--- src/rtl/can_rx_bit_sampler_if.sv ---
// Bus-side signals of the CAN receive bit sampler.
// The master side is the frame logic (it drives the raw line and the
// destuff enable and consumes the strobes); the slave side is the sampler.
interface can_rx_bit_sampler_if;
  logic can_rx;
  logic destuff_en;
  logic bit_valid;
  logic bit_value;
  logic sof;
  logic stuff_error;
  logic bus_idle;

  modport master (
    output can_rx,
    output destuff_en,
    input  bit_valid,
    input  bit_value,
    input  sof,
    input  stuff_error,
    input  bus_idle
  );

  modport slave (
    input  can_rx,
    input  destuff_en,
    output bit_valid,
    output bit_value,
    output sof,
    output stuff_error,
    output bus_idle
  );
endinterface

--- src/rtl/can_rx_bit_sampler.sv ---
// CAN receive bit sampler: synchronises the raw line, locks bit timing
// (hard sync on SOF, resync on recessive-to-dominant edges), takes a
// 3-sample majority at the sample point, removes stuff bits and reports
// stuff violations and bus idle.
module can_rx_bit_sampler #(
  parameter int CLKS_PER_BIT = 16,
  parameter int SAMPLE_POINT = 11,
  parameter int IDLE_BITS    = 11
) (
  input logic                  clk,
  input logic                  reset,
  can_rx_bit_sampler_if.slave  bus
);

  localparam int TQ_W  = $clog2(CLKS_PER_BIT);
  localparam int REC_W = $clog2(IDLE_BITS + 1);

  localparam logic [TQ_W-1:0]  TQ_SAMPLE = TQ_W'(SAMPLE_POINT);
  localparam logic [TQ_W-1:0]  TQ_LAST   = TQ_W'(CLKS_PER_BIT - 1);
  localparam logic [REC_W-1:0] REC_IDLE  = REC_W'(IDLE_BITS);
  localparam logic [2:0]       RUN_MAX   = 3'd5;

  typedef enum logic [1:0] {
    WAIT_IDLE,
    IDLE,
    SOF_CHK,
    RUN
  } state_t;

  logic             sync1_q, sync1_d;
  logic             rx_s_q, rx_s_d;
  logic             rx_prev_q, rx_prev_d;
  logic [2:0]       maj_q, maj_d;
  logic [TQ_W-1:0]  tq_cnt_q, tq_cnt_d;
  state_t           state_q, state_d;
  logic [REC_W-1:0] rec_cnt_q, rec_cnt_d;
  logic [2:0]       run_len_q, run_len_d;
  logic             last_bit_q, last_bit_d;
  logic             bit_valid_q, bit_valid_d;
  logic             bit_value_q, bit_value_d;
  logic             sof_q, sof_d;
  logic             stuff_error_q, stuff_error_d;
  logic             bus_idle_q, bus_idle_d;

  logic             falling_edge;
  logic             sample_pt;
  logic             sample_bit;
  logic [REC_W-1:0] rec_after;
  logic [2:0]       run_after;

  // Input path: two-flop synchroniser, edge history and majority window.
  always_comb begin
    sync1_d   = bus.can_rx;
    rx_s_d    = sync1_q;
    rx_prev_d = rx_s_q;
    maj_d     = {maj_q[1:0], rx_s_q};
  end

  // Derived per-cycle terms: edge detect, sample point, voted bit and the
  // counters as they would look if the current sample were accepted.
  always_comb begin
    falling_edge = rx_prev_q & ~rx_s_q;
    sample_pt    = (tq_cnt_q == TQ_SAMPLE);
    sample_bit   = (maj_q[0] & maj_q[1]) | (maj_q[0] & maj_q[2]) | (maj_q[1] & maj_q[2]);
    if (!sample_bit) begin
      rec_after = '0;
    end else if (rec_cnt_q == REC_IDLE) begin
      rec_after = REC_IDLE;
    end else begin
      rec_after = rec_cnt_q + REC_W'(1);
    end
    if (sample_bit != last_bit_q) begin
      run_after = 3'd1;
    end else if (run_len_q == RUN_MAX) begin
      run_after = RUN_MAX;
    end else begin
      run_after = run_len_q + 3'd1;
    end
  end

  // Bit-timing and destuffing FSM: next state, counters and output strobes.
  always_comb begin
    state_d       = state_q;
    tq_cnt_d      = (tq_cnt_q == TQ_LAST) ? '0 : tq_cnt_q + TQ_W'(1);
    rec_cnt_d     = rec_cnt_q;
    run_len_d     = run_len_q;
    last_bit_d    = last_bit_q;
    bit_valid_d   = 1'b0;
    bit_value_d   = bit_value_q;
    sof_d         = 1'b0;
    stuff_error_d = 1'b0;
    bus_idle_d    = bus_idle_q;

    case (state_q)
      WAIT_IDLE: begin
        if (sample_pt) begin
          rec_cnt_d = rec_after;
          if (rec_after == REC_IDLE) begin
            state_d    = IDLE;
            bus_idle_d = 1'b1;
          end
        end
      end

      IDLE: begin
        if (falling_edge) begin
          tq_cnt_d = '0;
          state_d  = SOF_CHK;
        end
      end

      SOF_CHK: begin
        if (sample_pt) begin
          if (!sample_bit) begin
            bit_valid_d = 1'b1;
            bit_value_d = 1'b0;
            sof_d       = 1'b1;
            last_bit_d  = 1'b0;
            run_len_d   = 3'd1;
            rec_cnt_d   = '0;
            bus_idle_d  = 1'b0;
            state_d     = RUN;
          end else begin
            state_d = IDLE;
          end
        end
      end

      RUN: begin
        if (falling_edge && last_bit_q) begin
          tq_cnt_d = '0;
        end
        if (sample_pt) begin
          if (bus.destuff_en && (run_len_q == RUN_MAX) && (sample_bit == last_bit_q)) begin
            stuff_error_d = 1'b1;
            rec_cnt_d     = '0;
            state_d       = WAIT_IDLE;
          end else begin
            if (bus.destuff_en && (run_len_q == RUN_MAX)) begin
              run_len_d = 3'd1;
            end else begin
              bit_valid_d = 1'b1;
              bit_value_d = sample_bit;
              run_len_d   = run_after;
            end
            last_bit_d = sample_bit;
            rec_cnt_d  = rec_after;
            if (rec_after == REC_IDLE) begin
              state_d    = IDLE;
              bus_idle_d = 1'b1;
            end
          end
        end
      end

      default: begin
        state_d = WAIT_IDLE;
      end
    endcase
  end

  // State register with synchronous reset; a reset mid-frame drops the frame.
  always_ff @(posedge clk) begin
    if (reset) begin
      sync1_q       <= 1'b1;
      rx_s_q        <= 1'b1;
      rx_prev_q     <= 1'b1;
      maj_q         <= 3'b111;
      tq_cnt_q      <= '0;
      state_q       <= WAIT_IDLE;
      rec_cnt_q     <= '0;
      run_len_q     <= '0;
      last_bit_q    <= 1'b1;
      bit_valid_q   <= 1'b0;
      bit_value_q   <= 1'b1;
      sof_q         <= 1'b0;
      stuff_error_q <= 1'b0;
      bus_idle_q    <= 1'b0;
    end else begin
      sync1_q       <= sync1_d;
      rx_s_q        <= rx_s_d;
      rx_prev_q     <= rx_prev_d;
      maj_q         <= maj_d;
      tq_cnt_q      <= tq_cnt_d;
      state_q       <= state_d;
      rec_cnt_q     <= rec_cnt_d;
      run_len_q     <= run_len_d;
      last_bit_q    <= last_bit_d;
      bit_valid_q   <= bit_valid_d;
      bit_value_q   <= bit_value_d;
      sof_q         <= sof_d;
      stuff_error_q <= stuff_error_d;
      bus_idle_q    <= bus_idle_d;
    end
  end

  assign bus.bit_valid   = bit_valid_q;
  assign bus.bit_value   = bit_value_q;
  assign bus.sof         = sof_q;
  assign bus.stuff_error = stuff_error_q;
  assign bus.bus_idle    = bus_idle_q;

endmodule
--- src/flat_wrapper.sv ---
// flat-port wrapper written by rule: the top's interface ports become plain ports
module can_rx_bit_sampler_flat 
#(
  parameter int CLKS_PER_BIT = 16,
  parameter int SAMPLE_POINT = 11,
  parameter int IDLE_BITS    = 11
)
  (clk, reset, bus_can_rx, bus_destuff_en, bus_bit_valid, bus_bit_value, bus_sof, bus_stuff_error, bus_bus_idle);
  can_rx_bit_sampler_if bus_i ();
  input logic clk;
  input logic reset;
  input wire logic [$bits(bus_i.can_rx)-1:0] bus_can_rx;
  input wire logic [$bits(bus_i.destuff_en)-1:0] bus_destuff_en;
  output wire logic [$bits(bus_i.bit_valid)-1:0] bus_bit_valid;
  output wire logic [$bits(bus_i.bit_value)-1:0] bus_bit_value;
  output wire logic [$bits(bus_i.sof)-1:0] bus_sof;
  output wire logic [$bits(bus_i.stuff_error)-1:0] bus_stuff_error;
  output wire logic [$bits(bus_i.bus_idle)-1:0] bus_bus_idle;
  assign bus_i.can_rx = bus_can_rx;
  assign bus_i.destuff_en = bus_destuff_en;
  assign bus_bit_valid = bus_i.bit_valid;
  assign bus_bit_value = bus_i.bit_value;
  assign bus_sof = bus_i.sof;
  assign bus_stuff_error = bus_i.stuff_error;
  assign bus_bus_idle = bus_i.bus_idle;
  can_rx_bit_sampler #(.CLKS_PER_BIT(CLKS_PER_BIT), .SAMPLE_POINT(SAMPLE_POINT), .IDLE_BITS(IDLE_BITS)) u_core (.clk(clk), .reset(reset), .bus(bus_i));
endmodule
--- config.mk ---
export PLATFORM = ihp-sg13g2
export DESIGN_NAME = can_rx_bit_sampler_flat
export DESIGN_NICKNAME = d
export VERILOG_FILES = /design/src/rtl/can_rx_bit_sampler_if.sv /design/src/rtl/can_rx_bit_sampler.sv /design/src/flat_wrapper.sv
export SDC_FILE = /design/constraint.sdc
export NUM_CORES = 1
export LEC_CHECK = 0
export ABC_AREA = 1
export ABC_CLOCK_PERIOD_IN_PS = 1300
export CAP_MARGIN = 20
export CORE_UTILIZATION = 40
export CTS_CLUSTER_SIZE = 4
export DETAILED_ROUTE_END_ITERATION = 10
export DONT_BUFFER_PORTS = 1
export GPL_ROUTABILITY_DRIVEN = 0
export PLACE_DENSITY_LB_ADDON = 0.25
export SETUP_SLACK_MARGIN = 0.05
export SYNTH_ARGS = -nofsm -noshare
export SYNTH_HDL_FRONTEND = slang
export SYNTH_SLANG_ARGS = --single-unit
--- constraint.sdc ---
create_clock -name clk -period 1.3 [get_ports clk]
set_input_delay 0.13 -clock clk [delete_from_list [all_inputs] [get_ports clk]]
set_output_delay 0.13 -clock clk [all_outputs]
set_load 0.02 [all_outputs]
==> results.sh, run 1 <==
export IMPL_outcome="finished, final reports clean"
export IMPL_first_pass_iters=4
export IMPL_antenna_found_initial=0
export IMPL_period_needed_ns=1.12
export IMPL_syn_area_um2=2290
export IMPL_crit_fanout=6
export IMPL_p_sw_frac=0.133
export IMPL_hold_viol=0
export IMPL_max_clock_freq_ghz=0.894
export IMPL_clk_pin_slew_ns=0.05
export IMPL_synth_avg_cell_area_um2=14.5
export IMPL_area_growth_syn_to_layout_pct=13.0
export IMPL_grt_use_total=0.0429
export IMPL_drv_fanout=0
export IMPL_clk_path_buf_depth=2
export IMPL_grt_pass1_vias=1033
export IMPL_final_cell_mix="nand2_1, dfrbpq_1, tiehi"
export IMPL_chipHeight_um=111
export IMPL_cts_root_buf="buf_4"
export IMPL_h_tree_depth=2
export IMPL_switchingPower_mw=0.174
export IMPL_critical_path_arrival_ns=1.19
export IMPL_rsz0062_at_grt="false"
export IMPL_die_x_um=111
export IMPL_initial_core_util=0.423
export IMPL_min_period_over_period=0.860
export IMPL_portBuffers=0
export IMPL_fin_tns_setup_ns=0
export IMPL_setup_viol=0
export IMPL_grt_ovfl_total=0
export IMPL_synth_distinct_cells=22
export IMPL_fillers=354
export IMPL_pwr_share_clk=0.224
export IMPL_yosysWarnings=1
export IMPL_yosysTopAreaCellShare=0.514
export IMPL_path_class="reg2reg"
export IMPL_num_nets_final=198
export IMPL_tightest_slew_ns=0.164
export IMPL_die_area_um2=12200
export IMPL_slew_headroom=0.935
export IMPL_ys_seq_area_frac=0.514
export IMPL_synth_area_leaders="dfrbpq_1, nand2_1, nand3_1"
export IMPL_start_kind="register"
export IMPL_hpwl_um=2630
export IMPL_power_leakage_nw=178
export IMPL_final_cell_area_um2=2590
export IMPL_grt_max_degree=9
export IMPL_skew_ns=0.00509
export IMPL_cap_violations=0
export IMPL_power_frac_seq=0.755
export IMPL_drive_gt1_frac=0.0938
export IMPL_clk_latency_ns=0.19
export IMPL_row_count=19
export IMPL_n_tap_cell=0
export IMPL_synth_top_cell_by_area="dfrbpq_1"
export IMPL_cts_buffers=5
export IMPL_power_density_nw_per_um2=504
export IMPL_cts_tree="built"
export IMPL_fin_ws_ns=0.182
export IMPL_internal_power_mw=1.13
export IMPL_critical_path_endpoint_type="register"
export IMPL_drv_slew=0
export IMPL_p_comb_frac=0.021
export IMPL_crit_required_ns=1.37
export IMPL_synth_seq_cells=24
export IMPL_synth_cells=158
export IMPL_min_path_type="in2reg"
export IMPL_first_iter_violations=61
export IMPL_antenna_left=0
export IMPL_via_count=1037
export IMPL_cts_sinks=24
export IMPL_grt_pass1_wl_um=5800
export IMPL_cts_resized=0
export IMPL_diodes=0
export IMPL_coreArea_um2=5410
export IMPL_layout_commonest_cell="nand2_1"
export IMPL_wire_per_inst_um=17.7
export IMPL_drc=0
export IMPL_avgViaCountPerCell=5.40
export IMPL_place_area_um2=2460
export IMPL_vdd_drop_max_mv=3.83
export IMPL_routed_wl_um=3390
export IMPL_ioPinCount=9
export IMPL_place_ws_ns=0.0848
-- Yosys cell counts --
library cell and count:
nand2_1 26, dfrbpq_1 24, nor2_1 22, nand3_1 18, inv_1 17, a21oi_1 11, nand2_2 7, o21ai_1 7
nor3_1 6, nand2b_1 4, nand4_1 3, nor2b_1 2, xnor2_1 2, a21o_1 1, a21oi_2 1, buf_2 1
inv_2 1, inv_4 1, nand2b_2 1, nor2_2 1, nor4_1 1, tiehi 1
-- power groups by stage --
| stage | Clock (mW) | Sequential, mW | Combinational [mW] |
|---|---|---|---|
| 5_1_grt | 0.338 | 0.983 | 0.0324 |
| 4_1_cts | 0.303 | 0.984 | 0.0271 |
| 2_1_floorplan | 0 | 0.996 | 0.0204 |
| 3_3_place_gp | 0 | 0.996 | 0.0235 |
| 6_report | 0.292 | 0.985 | 0.0278 |
| 3_5_place_dp | 0 | 0.997 | 0.0240 |
-- metrics by stage --
step / hold WS, ns / cells / total power, mW / utilization
2_1_floorplan: 0.183 / 181 / 1.02 / -
3_3_place_gp: 0.190 / 182 / 1.02 / 0.455
3_5_place_dp: 0.195 / 182 / 1.02 / 0.455
4_1_cts: 0.0233 / 188 / 1.31 / 0.471
5_1_grt: 0.0125 / 192 / 1.35 / 0.478
6_report: 0.0285 / 192 / 1.30 / 0.478
-- flip-flops by register name, indices dropped and copies added (netlist names) --
name and flops:
u_core.run_len_q 3, u_core.bus.bus_idle 1, u_core.bus.bit_value 1, u_core.rec_cnt_q 4, u_core.rx_prev_d 1, u_core.bus.stuff_error 1, u_core.bus.bit_valid 1, u_core.tq_cnt_q 4
u_core.rx_s_d 1, u_core.state_q 2, u_core.last_bit_q 1, u_core.maj_q 3, u_core.bus.sof 1
-- worst max-delay path: stages (launching register included) --
cell and delay, ns:
dfrbpq_1 0.21, nand2_2 0.07, inv_2 0.04, nand3_1 0.12, buf_1 0.12, a21oi_2 0.08, nand3_1 0.08, buf_4 0.10
buf_1 0.07, nand2_1 0.03, nand3_1 0.07
-- cell families (layout without fill, tap and decap cells) --
kind of cell / after synthesis / count (layout) / synth area share
other cells: 1 / 24 / 0.00317
xor+xnor: 2 / 2 / 0.0127
buf+inv: 20 / 31 / 0.0523
simple gates: 91 / 91 / 0.335
flops: 24 / 24 / 0.514
compound gates: 20 / 20 / 0.0833
-- routing by layer --
layer / wire length, µm / up-vias / GRT usage
Metal1: - / 577 / -
Metal2: 1920 / 436 / 0.117
Metal3: 1340 / 24 / 0.0619
Metal4: 135 / 0 / 0
Metal5: 0 / - / 0
-- worst paths after layout --
path,start,end,slack (ns),depth (start not counted)
setup / recovery,u_core.tq_cnt_q[0],u_core.last_bit_q,0.18,10
hold / removal,bus_can_rx,u_core.rx_s_d,0.03,1
setup reg to reg,u_core.tq_cnt_q[0],u_core.last_bit_q,0.18,10
hold reg to reg,u_core.rx_s_d,u_core.rx_prev_d,0.27,1
-- layout make-up --
type                    instances  area [µm²]  area share
flip-flops and latches         24        1180       0.455
inverters                      19         111      0.0428
tie cells                      24         174      0.0674
repair buffers                  7        67.1      0.0260
clock buffers                   5        72.6      0.0281
multi-input cells             113         985       0.381
-- timing repair --
action	CTS	global route
endpoints found under the setup margin	0	3
hold buffers	1	0
endpoints found under the hold margin	5	0
setup buffers	0	4
(Power assumes the default switching activity.)
==> run 2: changes to the inputs <==
--- a/config.mk
+++ b/config.mk
@@ -8,9 +8,10 @@
 export ABC_AREA = 1
 export ABC_CLOCK_PERIOD_IN_PS = 1300
 export CAP_MARGIN = 20
-export CORE_UTILIZATION = 40
+export CORE_AREA = 18 18 81 84
 export CTS_CLUSTER_SIZE = 4
 export DETAILED_ROUTE_END_ITERATION = 10
+export DIE_AREA = 0 0 99 102
 export DONT_BUFFER_PORTS = 1
 export GPL_ROUTABILITY_DRIVEN = 0
 export PLACE_DENSITY_LB_ADDON = 0.25
==> results.sh, run 2 (synthesis results as in run 1) <==
export IMPL_hpwl_um=2620
export IMPL_first_pass_iters=4
export IMPL_max_clock_freq_ghz=0.870
export IMPL_cpPeakStageDelay_ns=0.22
export IMPL_power_frac_seq=0.795
export IMPL_start_kind="register"
export IMPL_period_needed_ns=1.15
export IMPL_place_ws_ns=0.110
export IMPL_fillers=208
export IMPL_switchingPower_mw=0.168
export IMPL_fin_tns_setup_ns=0
export IMPL_n_tap_cell=0
export IMPL_coreArea_um2=4010
export IMPL_grt_ovfl_total=0
export IMPL_path_delay_family="simple AND/OR/NAND/NOR gates"
export IMPL_cap_violations=0
export IMPL_wire_per_inst_um=17.4
export IMPL_crit_required_ns=1.38
export IMPL_diodes=0
export IMPL_clk_pin_slew_ns=0.07
export IMPL_cts_root_buf="buf_2"
export IMPL_initial_core_util=0.571
export IMPL_internal_power_mw=1.06
export IMPL_grt_pass1_wl_um=5900
export IMPL_vdd_drop_max_mv=4.02
export IMPL_utilization=0.648
export IMPL_clk_path_buf_depth=2
export IMPL_pwr_share_clk=0.179
export IMPL_power_density_nw_per_um2=474
export IMPL_drv_fanout=0
export IMPL_hold_viol=0
export IMPL_crit_fanout=6
export IMPL_clk_latency_ns=0.20
export IMPL_h_tree_depth=2
export IMPL_via_count=1112
export IMPL_path_class="reg2reg"
export IMPL_min_path_type="in2reg"
export IMPL_skew_ns=0.00952
export IMPL_cts_sinks=24
export IMPL_tightest_slew_ns=0.161
export IMPL_critical_path_arrival_ns=1.23
export IMPL_final_cell_mix="nand2_1, dfrbpq_1, tiehi"
export IMPL_num_nets_final=201
export IMPL_seq_area_um2=1180
export IMPL_row_count=17
export IMPL_antenna_found_initial=0
export IMPL_power_leakage_nw=98.2
export IMPL_cts_buffers=5
export IMPL_setup_viol=0
export IMPL_grt_use_total=0.0527
export IMPL_slowest_stage="dfrbpq_1"
export IMPL_area_growth_syn_to_layout_pct=13.6
export IMPL_min_period_over_period=0.884
export IMPL_slew_headroom=0.936
export IMPL_first_iter_violations=133
export IMPL_die_area_um2=10100
export IMPL_grt_max_degree=9
export IMPL_cp_cell_sequence="nand2_2, inv_2, nand3_1, buf_2, a21oi_2, nand3_1, buf_4, nand2_1, nand2_1, nor2_1"
export IMPL_rsz0062_at_grt="false"
export IMPL_critical_path_endpoint_type="register"
export IMPL_cp_buffers_inverters=3
export IMPL_drv_slew=0
export IMPL_avgViaCountPerCell=5.70
export IMPL_multi_input_area_um2=985
export IMPL_post_place_cells=183
export IMPL_drive_gt1_frac=0.0974
export IMPL_ioPinCount=9
export IMPL_layout_commonest_cell="nand2_1"
export IMPL_routed_wl_um=3390
export IMPL_cts_tree="built"
export IMPL_finalNonFillerCells=195
export IMPL_grt_pass1_vias=1094
export IMPL_reg_top3="u_core.rec_cnt_q x4, u_core.tq_cnt_q x4"
export IMPL_outcome="finished, final reports clean"
export IMPL_drc=0
export IMPL_antenna_left=0
export IMPL_p_sw_frac=0.136
export IMPL_die_x_um=99
export IMPL_chipHeight_um=102
export IMPL_fin_ws_ns=0.151
export IMPL_p_comb_frac=0.026
export IMPL_portBuffers=0
export IMPL_cts_resized=0
==> run 2: layout make-up <==
| cell class | instances | share of cell area |
|---|---|---|
| clock buffer | 5 | 0.0174 |
| inverter | 19 | 0.0426 |
| multi-input combinational | 113 | 0.379 |
| sequential | 24 | 0.452 |
| tie | 24 | 0.0670 |
| timing repair buffer | 10 | 0.0419 |
==> run 2: per-stage QoR <==
| step | hold slack [ns] | total power, mW | cell area, µm² |
|---|---|---|---|
| 6_report | 0.0505 | 1.23 | 2600 |
| 3_5_place_dp | 0.190 | 1.02 | 2470 |
| 3_3_place_gp | 0.189 | 1.02 | 2470 |
| 4_1_cts | 0.0123 | 1.24 | 2530 |
| 2_1_floorplan | 0.183 | 1.02 | 2450 |
| 5_1_grt | 0.0252 | 1.28 | 2600 |
==> run 2: worst paths after layout <==
check | slack [ns] | end | from | cells past startpoint
worst max-delay path | 0.15 | u_core.run_len_q[0] | u_core.tq_cnt_q[0] | 10
worst min-delay path | 0.05 | u_core.rec_cnt_q[3] | reset | 3
worst max register to register | 0.15 | u_core.run_len_q[0] | u_core.tq_cnt_q[0] | 10
worst min register to register | 0.28 | u_core.rx_prev_d | u_core.rx_s_d | 1
==> run 2: power groups by stage <==
stage / logic, mW / clock network (mW) / registers (mW)
finish: 0.0323 / 0.220 / 0.979
CTS: 0.0276 / 0.232 / 0.978
global placement: 0.0238 / 0 / 0.996
global route: 0.0380 / 0.268 / 0.975
detailed placement: 0.0246 / 0 / 0.996
floorplan: 0.0204 / 0 / 0.996
==> run 2: timing repair <==
item	4_1_cts	5_1_grt
setup endpoints to repair	0	8
hold endpoints to repair	5	2
hold buffers	1	2
setup buffers	0	4
==> run 2: routing by layer <==
layer	routed length, µm	part of all wire	up-vias	track usage
Metal1	-	-	585	-
Metal2	1820	0.54	486	0.130
Metal3	1410	0.42	39	0.0836
Metal4	161	0.047	2	0.00141
Metal5	1	0.00029	-	0
==> run 2: tightest hold or removal path, delay by kind of cell <==
kind | cells | cell delay [ns]
simple gates | 1 | 0.03
compound gates | 2 | 0.06
==> run 3: changes to the inputs <==
--- a/config.mk
+++ b/config.mk
@@ -8,10 +8,11 @@
 export ABC_AREA = 1
 export ABC_CLOCK_PERIOD_IN_PS = 1300
 export CAP_MARGIN = 20
-export CORE_AREA = 18 18 81 84
+export CELL_PAD_IN_SITES_DETAIL_PLACEMENT = 1
+export CELL_PAD_IN_SITES_GLOBAL_PLACEMENT = 1
+export CORE_UTILIZATION = 48
 export CTS_CLUSTER_SIZE = 4
 export DETAILED_ROUTE_END_ITERATION = 10
-export DIE_AREA = 0 0 99 102
 export DONT_BUFFER_PORTS = 1
 export GPL_ROUTABILITY_DRIVEN = 0
 export PLACE_DENSITY_LB_ADDON = 0.25
==> results.sh, run 3 (synthesis results as in run 1) <==
export IMPL_busiest_layer="Metal2"
export IMPL_min_from="reset"
export IMPL_avgViaCountPerCell=5.71
export IMPL_routed_wl_um=4110
export IMPL_rsz0062_at_grt="false"
export IMPL_antenna_left=0
export IMPL_cts_sinks=24
export IMPL_tightest_slew_ns=0.165
export IMPL_power_leakage_nw=99.9
export IMPL_crit_fanout=4
export IMPL_min_path_type="in2reg"
export IMPL_chipHeight_um=104
export IMPL_crit_required_ns=1.38
export IMPL_rr_endpoint="u_core.state_q[0]"
export IMPL_r2r_cells=9
export IMPL_antenna_found_initial=0
export IMPL_min_period_over_period=0.881
export IMPL_start_kind="register"
export IMPL_h_tree_depth=2
export IMPL_max_clock_freq_ghz=0.873
export IMPL_clk_latency_ns=0.21
export IMPL_die_x_um=104
export IMPL_wire_per_inst_um=20.9
export IMPL_drc=0
export IMPL_hpwl_um=3180
export IMPL_cts_root_buf="buf_2"
export IMPL_num_nets_final=203
export IMPL_grt_pass1_vias=1156
export IMPL_cap_violations=0
export IMPL_use_metal3=0.0852
export IMPL_grt_pass1_wl_um=6830
export IMPL_final_cell_mix="nand2_1, dfrbpq_1, tiehi"
export IMPL_skew_ns=0.0126
export IMPL_period_needed_ns=1.15
export IMPL_area_growth_syn_to_layout_pct=14.4
export IMPL_reg_top3="u_core.rec_cnt_q x4, u_core.tq_cnt_q x4"
export IMPL_drv_fanout=0
export IMPL_grt_use_total=0.0577
export IMPL_first_pass_iters=4
export IMPL_diodes=0
export IMPL_grt_max_degree=9
export IMPL_cts_buffers=5
export IMPL_critical_path_endpoint_type="register"
export IMPL_metal4_usage=0.00225
export IMPL_die_area_um2=10800
export IMPL_first_iter_violations=49
export IMPL_layout_commonest_cell="nand2_1"
export IMPL_hold_viol=0
export IMPL_grt_ovfl_total=0
export IMPL_holdPathStages=3
export IMPL_setup_viol=0
export IMPL_drive_gt1_frac=0.107
export IMPL_slew_headroom=0.934
export IMPL_row_count=17
export IMPL_ioPinCount=9
export IMPL_total_power_mw=1.23
export IMPL_metal2_usage=0.152
export IMPL_path_class="reg2reg"
export IMPL_clk_path_buf_depth=2
export IMPL_portBuffers=0
export IMPL_hold_end="u_core.rec_cnt_q[3]"
export IMPL_clk_pin_slew_ns=0.07
export IMPL_drv_slew=0
export IMPL_via_count=1125
export IMPL_r2r_setup_slack_ns=0.15
export IMPL_vdd_drop_max_mv=4.02
export IMPL_r2r_start="u_core.rec_cnt_q[0]"
export IMPL_initial_core_util=0.519
export IMPL_critical_path_arrival_ns=1.22
export IMPL_fin_tns_setup_ns=0
export IMPL_coreArea_um2=4410
export IMPL_n_tap_cell=0
export IMPL_power_density_nw_per_um2=472
export IMPL_outcome="finished, final reports clean"
export IMPL_cts_tree="built"
[run 3: what timing repair did]
item | 4_1_cts | 5_1_grt
setup buffers | 0 | 8
hold buffers | 1 | 1
gates resized for setup | 0 | 2
hold endpoints to repair | 5 | 1
endpoints found under the setup margin | 0 | 9
[run 3: how the worst max path moves through the flow]
| stage | from | to | slack, ns | depth (start not counted) |
|---|---|---|---|---|
| final | u_core.rec_cnt_q[0] | u_core.state_q[0] | 0.15 | 9 |
| after global routing | u_core.run_len_q[1] | u_core.rec_cnt_q[3] | 0.05 | 8 |
| after CTS | u_core.tq_cnt_q[0] | u_core.run_len_q[0] | 0.08 | 7 |
| after detailed placement | u_core.tq_cnt_q[0] | u_core.run_len_q[0] | 0.09 | 7 |
| after global placement | u_core.tq_cnt_q[0] | u_core.run_len_q[0] | 0.18 | 7 |
| after floorplan | u_core.tq_cnt_q[0] | u_core.run_len_q[0] | 0.28 | 7 |
[run 3: layer usage]
layer   vias to the layer above  wire (µm)
Metal5                        -          0
Metal4                        0        128
Metal3                       18       1670
Metal2                      515       2310
Metal1                      592          -
[run 3: power by group]
group	switching (mW)	total, mW	internal (mW)
Sequential	0.00381	0.979	0.975
Clock	0.148	0.225	0.0771
Combinational	0.0215	0.0308	0.00937
[run 3: area by class of cell]
class	instances	area, µm²
tie cells	24	174
inverters	19	112
clock buffers	5	45.4
repair buffers	12	120
multi-input cells	113	989
flip-flops and latches	24	1180
fillers	316	1790
[run 3: per-stage QoR]
step / instances / hold slack (ns) / cell area, µm² / setup slack (ns) / utilization
3_5_place_dp: 182 / 0.188 / 2460 / 0.0909 / 0.558
4_1_cts: 188 / 0.00369 / 2520 / 0.0762 / 0.572
3_3_place_gp: 182 / 0.189 / 2460 / 0.178 / 0.558
2_1_floorplan: 181 / 0.183 / 2450 / 0.275 / -
5_1_grt: 197 / 0.00947 / 2620 / 0.0450 / 0.593
6_report: 197 / 0.0406 / 2620 / 0.154 / 0.593
[run 3: critical path, cell delays in order (launching register included)]
cell and delay [ns]:
dfrbpq_1 0.24, nand2_2 0.08, inv_1 0.06, nand3_1 0.10
a21oi_1 0.12, nand3_1 0.15, buf_1 0.10, nor2_1 0.05
nor2_1 0.04, a21oi_1 0.06
